`config.mk`:
```
export PLATFORM = asap7
export DESIGN_NAME = counter_updown_mod
export DESIGN_NICKNAME = d
export VERILOG_FILES = /design/src/rtl/counter_updown_mod.sv
export SDC_FILE = /design/constraint.sdc
export NUM_CORES = 1
export LEC_CHECK = 0
export BUFFER_PORTS_ARGS = -buffer_cell BUFx2_ASAP7_75t_R
export CAP_MARGIN = 10
export CORE_MARGIN = 3
export CORE_UTILIZATION = 30
export CORNER = WC
export DETAILED_ROUTE_END_ITERATION = 7
export GPL_ROUTABILITY_DRIVEN = 0
export HOLD_SLACK_MARGIN = 10.0
export SETUP_SLACK_MARGIN = 20.0
export SKIP_LAST_GASP = 1
export SYNTH_ARGS = -nofsm -noshare
export SYNTH_HDL_FRONTEND = slang
export SYNTH_SLANG_ARGS = --single-unit
```
`constraint.sdc`:
```
# times in ps, capacitances in fF
create_clock -name clk -period 710 [get_ports clk]
set_input_delay 106.5 -clock clk [delete_from_list [all_inputs] [get_ports clk]]
set_output_delay 106.5 -clock clk [all_outputs]
set_load 0.5 [all_outputs]
```
`src/rtl/counter_updown_mod.sv`:
```
// ---------------------------------------------------------------------------
// counter_updown_mod
//
// Modulo-MODULO up/down counter with synchronous clear and load, a registered
// wrap pulse, a registered out-of-range-load pulse and a saturating wrap
// event counter. Control priority on each rising edge: clr > load > en > hold.
//
// Parameters
//   WIDTH    count register width in bits
//   MODULO   count range 0..MODULO-1 (2 <= MODULO <= 2**WIDTH)
//   WRAP_W   width of the saturating wrap event counter
//
// Ports
//   clk       in   rising-edge clock
//   rst       in   asynchronous active-low reset
//   clr       in   synchronous clear of count, wrap, load_err and wrap_cnt
//   load      in   synchronous load of load_val
//   load_val  in   value to load (WIDTH bits)
//   en        in   count enable
//   up_dn     in   direction: 1 = up, 0 = down
//   count     out  current count, registered
//   tc        out  terminal count for the current direction, combinational
//   wrap      out  one-cycle pulse on the edge that registers a wrapped count
//   load_err  out  one-cycle pulse on a load with load_val >= MODULO
//   wrap_cnt  out  saturating number of wraps since reset or clr
// ---------------------------------------------------------------------------
module counter_updown_mod #(
    parameter int WIDTH  = 4,
    parameter int MODULO = 16,
    parameter int WRAP_W = 8
) (
    input  logic              clk,
    input  logic              rst,
    input  logic              clr,
    input  logic              load,
    input  logic [WIDTH-1:0]  load_val,
    input  logic              en,
    input  logic              up_dn,
    output logic [WIDTH-1:0]  count,
    output logic              tc,
    output logic              wrap,
    output logic              load_err,
    output logic [WRAP_W-1:0] wrap_cnt
);

    // Largest legal count; fits in WIDTH bits because MODULO <= 2**WIDTH.
    localparam logic [WIDTH-1:0] MAX_VAL = WIDTH'(MODULO - 1);
    // MODULO itself may equal 2**WIDTH, so it needs one extra bit.
    localparam logic [WIDTH:0]   MOD_EXT = (WIDTH + 1)'(MODULO);

    logic [WIDTH-1:0]  count_nxt;
    logic              wrap_nxt;
    logic              load_err_nxt;
    logic [WRAP_W-1:0] wrap_cnt_nxt;
    logic              load_oor;

    // Out-of-range load check done at WIDTH+1 bits so MODULO == 2**WIDTH
    // (where every load is legal) needs no special case.
    assign load_oor = ({1'b0, load_val} >= MOD_EXT);

    // Terminal count depends on the live direction, not a registered copy.
    assign tc = up_dn ? (count == MAX_VAL) : (count == '0);

    always_comb begin
        // NOTE: every output of this block is given a default first, so no
        // path leaves a signal unassigned and no latch is inferred.
        count_nxt    = count;
        wrap_nxt     = 1'b0;
        load_err_nxt = 1'b0;
        wrap_cnt_nxt = wrap_cnt;

        if (clr) begin
            count_nxt    = '0;
            wrap_cnt_nxt = '0;
        end else if (load) begin
            if (load_oor) begin
                count_nxt    = MAX_VAL;
                load_err_nxt = 1'b1;
            end else begin
                count_nxt = load_val;
            end
        end else if (en) begin
            if (up_dn) begin
                if (count == MAX_VAL) begin
                    count_nxt = '0;
                    wrap_nxt  = 1'b1;
                end else begin
                    count_nxt = count + 1'b1;
                end
            end else begin
                if (count == '0) begin
                    count_nxt = MAX_VAL;
                    wrap_nxt  = 1'b1;
                end else begin
                    count_nxt = count - 1'b1;
                end
            end
        end

        // Saturate rather than roll over once all ones is reached.
        if (wrap_nxt && (wrap_cnt != '1)) begin
            wrap_cnt_nxt = wrap_cnt + 1'b1;
        end
    end

    // NOTE: the reset branch is asynchronous so outputs clear the moment rst
    // falls, independent of clk.
    always_ff @(posedge clk or negedge rst) begin
        if (!rst) begin
            count    <= '0;
            wrap     <= 1'b0;
            load_err <= 1'b0;
            wrap_cnt <= '0;
        end else begin
            // NOTE: non-blocking assignments so every register samples the
            // pre-edge values computed above.
            count    <= count_nxt;
            wrap     <= wrap_nxt;
            load_err <= load_err_nxt;
            wrap_cnt <= wrap_cnt_nxt;
        end
    end

endmodule

```
`asap7_excerpts/config.mk`:
```
# Some lines of asap7/config.mk
# A value set with ?= is a default, which the design's own settings replace.
export DONT_USE_CELLS          = *x1p*_ASAP7* *xp*_ASAP7*
export DONT_USE_CELLS          += SDF* ICG*
export PLACE_DENSITY ?= 0.60
export MIN_ROUTING_LAYER       ?= M2
export MIN_CLK_ROUTING_LAYER   ?= M4
export MAX_ROUTING_LAYER       ?= M7
```
`asap7_excerpts/tech.lef`:
```
# Some lines of asap7/lef/asap7_tech_1x_201209.lef
LAYER M2
  TYPE ROUTING ;
  DIRECTION HORIZONTAL ;
  WIDTH 0.018 ;
  PITCH 0.045 0.036 ;
END M2
LAYER M3
  TYPE ROUTING ;
  DIRECTION VERTICAL ;
  PITCH 0.036 ;
  WIDTH 0.018 ;
END M3
LAYER M4
  TYPE ROUTING ;
  DIRECTION HORIZONTAL ;
  PITCH 0.048 ;
  WIDTH 0.024 ;
END M4
LAYER M5
  TYPE ROUTING ;
  DIRECTION VERTICAL ;
  PITCH 0.048 ;
  WIDTH 0.024 ;
END M5
LAYER M6
  TYPE ROUTING ;
  DIRECTION HORIZONTAL ;
  PITCH 0.064 ;
  WIDTH 0.032 ;
END M6
LAYER M7
  TYPE ROUTING ;
  DIRECTION VERTICAL ;
  PITCH 0.064 ;
  WIDTH 0.032 ;
  TYPE ROUTING ;
  DIRECTION VERTICAL ;
END M7
# Some lines of asap7/lef/asap7sc7p5t_28_R_1x_220121a.lef
SITE asap7sc7p5t
  CLASS CORE ;
  SIZE 0.054 BY 0.270 ;
END asap7sc7p5t
```
`asap7_excerpts/setRC.tcl`:
```
# Some lines of asap7/setRC.tcl
# Resistance in kohm and capacitance in fF, per um of wire. Final timing uses extracted values instead.
set_layer_rc -layer M2 -resistance 4.62311E-02 -capacitance 1.84542E-01
set_layer_rc -layer M3 -resistance 3.63251E-02 -capacitance 1.53955E-01
set_layer_rc -layer M4 -resistance 2.03083E-02 -capacitance 1.89434E-01
set_layer_rc -layer M5 -resistance 1.93005E-02 -capacitance 1.71593E-01
set_layer_rc -layer M6 -resistance 1.18619E-02 -capacitance 1.76146E-01
set_layer_rc -layer M7 -resistance 1.25311E-02 -capacitance 1.47030E-01
set_wire_rc -signal -resistance 3.23151E-02 -capacitance 1.73323E-01
set_wire_rc -clock -resistance 5.13971E-02 -capacitance 1.44549E-01
```
`asap7_excerpts/cells.lib`:
```
/* Parts of the Liberty data used for synthesis and timing (excerpt, values as in the source). It
   holds, for a selection of cell families, the type with the most total area after synthesis (run
   1). Some cells of the worst setup path after synthesis (run 1) are included. Some of that path's
   arcs have their delay table, in full. The other tables are samples, cut to their first index
   points. Units and nominal conditions, the same in each file, are given once. Everything else is
   left out. */
/* asap7/lib/NLDM/asap7sc7p5t_AO_RVT_SS_nldm_211120.lib.gz */
library (asap7sc7p5t_AO_RVT_SS_nldm_211120) {
  delay_model : table_lookup;
  capacitive_load_unit (1,ff);
  leakage_power_unit : "1pW";
  time_unit : "1ps";
  voltage_unit : "1V";
  input_threshold_pct_fall : 50;
  input_threshold_pct_rise : 50;
  nom_temperature : 100;
  nom_voltage : 0.63;
  output_threshold_pct_fall : 50;
  output_threshold_pct_rise : 50;
  slew_lower_threshold_pct_fall : 10;
  slew_lower_threshold_pct_rise : 10;
  slew_upper_threshold_pct_fall : 90;
  slew_upper_threshold_pct_rise : 90;
  operating_conditions (PVT_0P63V_100C) {
    process : 1;
    temperature : 100;
    voltage : 0.63;
  }
  cell (AO21x1_ASAP7_75t_R) {
    area : 0.08748;
    leakage_power () {
      value : 1595.57;
    }
    pin (Y) {
      direction : output;
      function : "(A1 * A2) + (B)";
    }
    pin (A1) {
      direction : input;
      capacitance : 0.514506;
    }
    pin (A2) {
      direction : input;
      capacitance : 0.528252;
    }
    pin (B) {
      direction : input;
      capacitance : 0.529141;
    }
  }
}
/* asap7/lib/NLDM/asap7sc7p5t_INVBUF_RVT_SS_nldm_220122.lib.gz */
library (asap7sc7p5t_INVBUF_RVT_SS_nldm_211120) {
  lu_table_template (delay_template_7x7_x1) {
    variable_1 : input_net_transition;
    variable_2 : total_output_net_capacitance;
  }
  cell (BUFx6f_ASAP7_75t_R) {
    area : 0.1458;
    pin (Y) {
      direction : output;
      function : "A";
      timing () {
        related_pin : "A";
        timing_sense : positive_unate;
        timing_type : combinational;
        cell_fall (delay_template_7x7_x1) {
          index_1 ("5, 10, 20, 40, 80, 160, 320");
          index_2 ("2.88, 5.76, 11.52, 23.04, 46.08, 92.16, 184.32");
          values ( \
            "23.4347, 26.8166, 32.4494, 42.4492, 61.4884, 99.0754, 174.014", \
            "25.3251, 28.6431, 34.2268, 44.2316, 63.2571, 100.827, 175.808", \
            "28.8082, 32.1925, 37.8381, 47.8333, 66.8814, 104.484, 179.415", \
            "35.6888, 39.0962, 44.7122, 54.6717, 73.7153, 111.175, 186.126", \
            "45.8207, 49.4843, 55.4354, 65.6246, 84.6795, 122.125, 197.015", \
            "59.1864, 63.2342, 69.599, 80.1976, 99.4632, 136.81, 211.456", \
            "76.2117, 80.7925, 87.8708, 99.0524, 118.571, 156.154, 230.7" \
          );
        }
      }
    }
    pin (A) {
      direction : input;
      capacitance : 1.11924;
    }
  }
  cell (INVx1_ASAP7_75t_R) {
    area : 0.04374;
    leakage_power () {
      value : 707.158;
    }
    pin (Y) {
      direction : output;
      function : "!A";
    }
    pin (A) {
      direction : input;
      capacitance : 0.578766;
    }
  }
}
/* asap7/lib/NLDM/asap7sc7p5t_OA_RVT_SS_nldm_211120.lib.gz */
library (asap7sc7p5t_OA_RVT_SS_nldm_211120) {
  cell (OA211x2_ASAP7_75t_R) {
    area : 0.11664;
    leakage_power () {
      value : 2244.72;
    }
    pin (Y) {
      direction : output;
      function : "(A1 * B * C) + (A2 * B * C)";
    }
    pin (A1) {
      direction : input;
      capacitance : 0.452518;
    }
    pin (A2) {
      direction : input;
      capacitance : 0.481403;
    }
    pin (B) {
      direction : input;
      capacitance : 0.364942;
    }
    pin (C) {
      direction : input;
      capacitance : 0.375156;
    }
  }
}
/* asap7/lib/NLDM/asap7sc7p5t_SEQ_RVT_SS_nldm_220123.lib */
library (asap7sc7p5t_SEQ_RVT_SS_nldm_220123) {
  power_lut_template (passive_power_template_7x1) {
    variable_1 : input_transition_time;
  }
  cell (DFFASRHQNx1_ASAP7_75t_R) {
    area : 0.37908;
    leakage_power () {
      value : 4004.39;
    }
    pin (QN) {
      direction : output;
      function : "IQN";
    }
    pin (CLK) {
      direction : input;
      capacitance : 0.433982;
      internal_power () {
        when : "(!D * !RESETN * !SETN * !QN)";
        rise_power (passive_power_template_7x1) {
          index_1 ("5, 10");
          values ( \
            "0.212268, 0.210696" \
          );
        }
      }
    }
    pin (D) {
      direction : input;
      capacitance : 0.527811;
    }
    pin (RESETN) {
      direction : input;
      capacitance : 0.704025;
    }
    pin (SETN) {
      direction : input;
      capacitance : 1.02641;
    }
    ff (IQN,IQNN) {
      clear : "!SETN";
      clocked_on : "CLK";
      next_state : "!D";
      preset : "!RESETN";
    }
  }
}
/* asap7/lib/NLDM/asap7sc7p5t_SIMPLE_RVT_SS_nldm_211120.lib.gz */
library (asap7sc7p5t_SIMPLE_RVT_SS_nldm_211120) {
  lu_table_template (delay_template_7x7_x1) {
    variable_1 : input_net_transition;
    variable_2 : total_output_net_capacitance;
  }
  cell (AND2x2_ASAP7_75t_R) {
    area : 0.08748;
    leakage_power () {
      value : 2258.46;
    }
    pin (Y) {
      direction : output;
      function : "(A * B)";
    }
    pin (A) {
      direction : input;
      capacitance : 0.447496;
    }
    pin (B) {
      direction : input;
      capacitance : 0.490388;
    }
  }
  cell (OR2x2_ASAP7_75t_R) {
    area : 0.08748;
    pin (Y) {
      direction : output;
      function : "(A) + (B)";
      timing () {
        related_pin : "B";
        timing_sense : positive_unate;
        timing_type : combinational;
        cell_fall (delay_template_7x7_x1) {
          index_1 ("5, 10, 20, 40, 80, 160, 320");
          index_2 ("1.44, 2.88, 5.76, 11.52, 23.04, 46.08, 92.16");
          values ( \
            "34.7275, 39.9326, 48.5445, 63.5951, 92.0088, 148.013, 259.644", \
            "35.9717, 41.1937, 49.8034, 64.8681, 93.2879, 149.302, 260.933", \
            "38.7949, 44.0292, 52.6406, 67.7275, 96.1593, 152.161, 263.814", \
            "45.0362, 50.2291, 58.7949, 73.7992, 102.232, 158.231, 269.898", \
            "54.9314, 60.3567, 69.2034, 84.3822, 112.741, 168.696, 280.325", \
            "68.0099, 73.7412, 82.8681, 98.4139, 127.151, 182.829, 294.345", \
            "84.452, 90.7767, 100.509, 116.217, 145.016, 201.208, 313.146" \
          );
        }
      }
    }
    pin (A) {
      direction : input;
      capacitance : 0.473034;
    }
    pin (B) {
      direction : input;
      capacitance : 0.486821;
    }
  }
}
```
# Cells and area after synthesis (run 1), for the excerpt's cell types
[synth_cell_usage]
columns = ["cell_type", "n", "total_area_um2"]
rows = [
  ["DFFASRHQNx1", 13, 4.928],
  ["INVx1", 16, 0.700],
  ["AND2x2", 6, 0.525],
  ["AO21x1", 6, 0.525],
  ["OA211x2", 4, 0.467],
  ["OR2x2", 4, 0.350],
  ["BUFx6f", 1, 0.146],
  ["types not in the excerpt (20)", 46, 4.870],
  ["all cells", 96, 12.510],
]

# Worst setup path after synthesis (run 1), arc by arc
# OpenSTA, ideal clock, no wires.
[synth_launch]
path_kind = "reg2reg"
launch_clk_at_ps = 0.0
[synth_arcs]
columns = ["cell_type", "pins", "edge_in_out", "input_transition_ps", "load_fF", "arc_delay_ps"]
rows = [
  ["DFFASRHQNx1", "CLK to QN", "rise to fall", 0.0, 2.11, 94.5],
  ["OR3x1", "A to Y", "fall to fall", 52.0, 1.91, 60.2],
  ["OR2x2", "B to Y", "fall to fall", 31.2, 1.12, 41.1],
  ["BUFx6f", "A to Y", "fall to fall", 16.7, 5.08, 30.2],
  ["OR5x1", "E to Y", "fall to fall", 15.9, 3.73, 96.5],
  ["AOI21x1", "A2 to Y", "fall to rise", 57.3, 2.76, 40.6],
  ["AO32x1", "B1 to Y", "rise to rise", 56.0, 0.59, 47.1],
  ["BUFx3", "A to Y", "rise to rise", 21.0, 0.53, 25.1],
]
[synth_capture]
arrival_time_ps = 435.4
required_time_ps = 677.0
setup_slack_ps = 241.6

==> results_dict.tcl, run 1 <==
set metrics [dict create \
    status "complete, no violations" \
    yosys.area.top_type "DFFASRHQNx1" \
    end_kind "output pin" \
    cts_buffers 3 \
    slowest_stage "DFFASRHQNx1" \
    clk_pin_slew_ps 38 \
    ys_types 27 \
    fin_crit_sh 0.659 \
    syn_avg_cell_area_um2 0.130 \
    yosysWarnings 1 \
    cts_sinks 13 \
    finish.instance_area_um2 15.6 \
    cp-startpoint "count[0]$_DFFE_PN0P_" \
    wl_m3_um 134 \
    vias_per_cell 5.50 \
    die_area_um2 155 \
    seq_area_frac_synth 0.394 \
    die_y_um 12.5 \
    cts_resized 0 \
    drv_cap 0 \
    antenna_left 0 \
    grt_pass1_vias 958 \
    yosys.area_share.xor_xnor 0.0385 \
    r2r-end "wrap_cnt[1]$_DFFE_PN0P_" \
    synthFlopType "DFFASRHQNx1" \
    synth_area_um2 12.5 \
    postCtsHoldBufs 0 \
    synth_cells 96 \
    powerDensity_nw_per_um2 1810 \
    fin_nets 137 \
    worstPathArrival_ps 362 \
    grt_max_degree 14 \
    core-area_um2 39.9 \
    reg2reg_setup_slack_ps 243 \
    wl_m2_um 90 \
    cts_root_buf "BUFx2" \
    synthAdderAreaFrac 0 \
    placementRows 23 \
    placed_cell_area_um2 15.3 \
    crit_type "flop to output pin" \
    wl_m4_um 14 \
    tightest_slew_ps 94.6 \
    routed-via-count 946 \
    hp-class "input pin to asynchronous set/reset pin" \
    start_util 0.313 \
    cts_setup_buffers 0 \
    r2r_start "wrap_cnt[2]$_DFFE_PN0P_" \
    routed_wl_um 291 \
    synth-compound-area-share 0.218 \
    finalCriticalPeriod_ps 468 \
    reg2reg_depth 5 \
    drc 0 \
    cp-start-kind "flop" \
    cp_num_buf_inv 2 \
    synth-simple-area-share 0.226 \
    critPathRequiredTime_ps 604 \
    path_cells "INVx1, AND5x1, OR2x2, BUFx2" \
    maxSlewViolCount 0 \
    firstDrtPassIters 4 \
    die_w_um 12.5 \
    crit_path_end "tc" \
    clockBufferDepth 2 \
    routedWlPerCell_um 1.69 \
    relSlewSlack 0.704 \
    crit_cells 4 \
    final_cells 172 \
    leakage_uw 0.155 \
    grt_use_total 0.0230 \
    antenna_cells 0 \
    cts_tree "built" \
    drive_above_1_share 0.373 \
    fmax_mhz 2140 \
    io_buffers 23 \
    final_hold_viol_count 0 \
    grt_pass1_wl_um 442 \
    synthTopCellsByArea "DFFASRHQNx1 (39%), INVx1 (5.6%), AND2x2 (4.2%)" \
    final_cell_mix "BUFx2 (27), INVx1 (16), DFFASRHQNx1 (13), TIEHIx1 (13)" \
    overflow 0 \
    dp_hpwl_um 247 \
    async_flop_share 1.00 \
    clk_latency_ps 61 \
    dp.cells 168 \
    fin_tns_setup_ps 0 \
    drtIter0Drc 31 \
    final_common_cell "BUFx2" \
    cts-htree-levels 1 \
    synth_comb_area_leader "simple AND/OR/NAND/NOR gates" \
    crit_family "flip-flops" \
    finalSetupViolCount 0 \
    synth-seq-cells 13 \
    synth_top_area_frac 0.394 \
    skew_ps 5.52 \
    rsz0062_at_grt "false" \
    power.total_uw 28.1 \
    ir_drop_uv 464 \
    max_stage_delay_ps 130 \
    area_delta_synth_final_pct 24.6 \
    io_pins 25 \
    crit_fanout 6 \
]
logic make-up after synthesis:
group / count (synthesis)
simple gates: 29
buf+inv: 25
compound gates: 24
flops: 13
xor+xnor: 3
other cells: 2
where the power goes:
part / switching [uW] / internal [uW]
Clock: 5.41 / 4.44
Combinational: 3.34 / 3.57
Sequential: 0.624 / 10.6
state kept, by name, summed over array words and instances (netlist names):
register and cells:
count 4, wrap 1, wrap_cnt 8
area by class of cell:
type / count / area (um2)
Timing Repair Buffer: 23 / 1.68
Tap cell: 46 / 1.34
Tie cell: 14 / 0.612
Fill cell: 223 / 24.3
Multi-Input combinational cell: 56 / 6.04
Clock buffer: 4 / 0.292
Sequential cell: 13 / 4.93
Inverter: 16 / 0.700
per-layer routing:
metal  vias to the layer above  global-route usage  share of wire
M1                         374                   -              -
M2                         506              0.0390           0.31
M3                          45              0.0428           0.46
M4                          21             0.00572          0.048
M5                           0              0.0267           0.18
M6                           0                   0              0
M7                           -                   0              0
per-stage QoR:
stage / hold WS (ps) / setup slack, ps / util
after floorplan: 78.3 / 242 / -
after global placement: 112 / 257 / 0.383
after detailed placement: 109 / 250 / 0.383
after CTS: 43.6 / 238 / 0.391
after global routing: 42.9 / 226 / 0.391
final: 43.0 / 242 / 0.391
worst min path at each step:
stage | to | cells after the start
2_1_floorplan | count[0]$_DFFE_PN0P_ | 0
3_3_place_gp | wrap_cnt[7]$_DFFE_PN0P_ | 2
3_5_place_dp | wrap_cnt[7]$_DFFE_PN0P_ | 2
4_1_cts | wrap_cnt[3]$_DFFE_PN0P_ | 1
5_1_grt | wrap_cnt[3]$_DFFE_PN0P_ | 1
6_report | wrap_cnt[3]$_DFFE_PN0P_ | 1
synth_stat cells, types with 2 or more instances:
cell type,instances
INVx1,16
DFFASRHQNx1,13
AND2x2,6
AO21x1,6
BUFx2,6
AND3x1,5
AND4x1,4
AO32x1,4
OA211x2,4
OR2x2,4
AO221x1,3
NOR2x1,3
OA21x2,3
AND5x1,2
BUFx3,2
NOR3x1,2
OAI21x1,2
XNOR2x2,2
Power figures use the tool's default switching activity.
==> run 2, diff against run 1 <==
Clock period 710 ps to 416 ps, I/O delays scaled along.
==> run 2 against run 1 <==
Critical path depth grew 1. Core utilization is 3.4 points higher. First-iteration DRC count down 19%. Final cell count is 9.3% higher. Flip-flop and latch count unchanged. Sequential share of layout area shrank 2.5 points. Combinational power up 100%. Hold slack worse by 20 ps. Critical path type is now flop to flop. Largest power group is now the clock network.
==> results_dict.tcl, run 2 (synthesized netlist as in run 1, its figures left out) <==
set metrics [dict create \
    die_w_um 12.5 \
    grt_use_total 0.0261 \
    clk_pin_slew_ps 38 \
    reg_top3 "wrap_cnt x8, count x4, wrap x1" \
    crit_type "flop to flop" \
    drive_above_1_share 0.451 \
    routed_wl_um 317 \
    placementRows 23 \
    hp-class "input pin to asynchronous set/reset pin" \
    dp_hpwl_um 266 \
    whs_ps 23.1 \
    ir_drop_uv 1080 \
    clk_latency_ps 61 \
    skew_ps 4.37 \
    cts_sinks 13 \
    drc 0 \
    antenna_cells 0 \
    final_cell_mix "BUFx2 (39), INVx1 (15), DFFASRHQNx1 (13), TIEHIx1 (13)" \
    critPathRequiredTime_ps 450 \
    leakage_uw 0.183 \
    vias_per_cell 5.57 \
    cts_tree "built" \
    routedWlPerCell_um 1.69 \
    grt_max_degree 14 \
    finalCriticalPeriod_ps 393 \
    maxSlewViolCount 0 \
    cp-start-kind "flop" \
    fmax_mhz 2540 \
    firstDrtPassIters 3 \
    fin_crit_sh 0.945 \
    overflow 0 \
    wl_m2_um 98 \
    grt_pass1_vias 1050 \
    final_hold_viol_count 0 \
    wl_m4_um 19 \
    io_pins 25 \
    crit_fanout 6 \
    relSlewSlack 0.723 \
    antenna_left 0 \
    power.total_uw 56.5 \
    setup_ws_ps 22.8 \
    regMostFlops "wrap_cnt" \
    end_kind "flop" \
    cts_root_buf "BUFx2" \
    area_delta_synth_final_pct 35.4 \
    fin_nets 153 \
    largest_reg_flops 8 \
    status "complete, no violations" \
    powerDensity_nw_per_um2 3330 \
    cts_buffers 3 \
    drv_cap 0 \
    rsz0062_at_grt "true" \
    die_area_um2 155 \
    routed-via-count 1048 \
    core-area_um2 39.9 \
    fin_tns_setup_ps 0 \
    start_util 0.313 \
    cts-htree-levels 1 \
    tightest_slew_ps 88.5 \
    final_common_cell "BUFx2" \
    wl_m3_um 160 \
    grt_pass1_wl_um 512 \
    clockBufferDepth 2 \
    post-place-ws_ps 13.0 \
    io_buffers 23 \
    worstPathArrival_ps 427 \
    die_y_um 12.5 \
    finalSetupViolCount 0 \
    drtIter0Drc 25 \
]
[run 2: changes by cell type in the layout (fill, tap and decap cells not counted)]
cell    change
BUFx2      +12
BUFx3       +3
BUFx10      +1
INVx1       -1
INVx2       +1
[run 2: through the flow]
stage	area, um2	cells	util
5_1_grt	16.9	188	0.425
3_5_place_dp	16.0	177	0.400
4_1_cts	16.7	185	0.419
3_3_place_gp	16.0	177	0.400
2_1_floorplan	13.0	108	-
6_report	16.9	188	0.425
[run 2: area by class of cell]
class | count | area (um2)
tie cells | 14 | 0.612
well taps | 46 | 1.34
inverters | 16 | 0.714
fillers | 225 | 23.0
multi-input cells | 56 | 6.04
repair buffers | 39 | 2.89
clock buffers | 4 | 0.423
flip-flops and latches | 13 | 4.93
[run 2: metal layers]
layer  share of wire  global-route usage
M7                 0                   0
M6                 0                   0
M5              0.12              0.0212
M4             0.060             0.00598
M3              0.50              0.0547
M2              0.31              0.0456
[run 2: power by group]
group	total (uW)	switching, uW	leakage, uW	internal (uW)
registers	18.9	0.780	0.0245	18.1
clock network	23.1	9.51	0.00707	13.6
logic	14.4	6.71	0.151	7.58
[run 2: worst max-delay path, cell delays in order, from the launching register on]
cell and delay, ps:
DFFASRHQNx1 99, OR3x1 54, OR2x2 40, OR5x1 78, AOI21x1 43, AO221x1 52
[run 2: what timing repair did]
action | in CTS | in global routing
endpoints found under the hold margin | 13 | 0
resized for setup | 1 | 1
setup buffers | 3 | 3
hold buffers | 1 | 0
pin swaps | 1 | 3
setup endpoints to repair | 6 | 7
[run 2: final timing paths]
check / slack [ps] / from / cells after the start / end
min: 23 / rst / 2 / wrap_cnt[2]$_DFFE_PN0P_
max in group asynchronous: 364 / rst / 2 / count[3]$_DFFE_PN0P_
min in group clk: 49 / clr / 3 / wrap_cnt[2]$_DFFE_PN0P_
max reg2reg: 23 / wrap_cnt[2]$_DFFE_PN0P_ / 5 / wrap_cnt[1]$_DFFE_PN0P_
max: 23 / wrap_cnt[2]$_DFFE_PN0P_ / 5 / wrap_cnt[1]$_DFFE_PN0P_
min reg2reg: 108 / wrap_cnt[7]$_DFFE_PN0P_ / 2 / wrap_cnt[7]$_DFFE_PN0P_
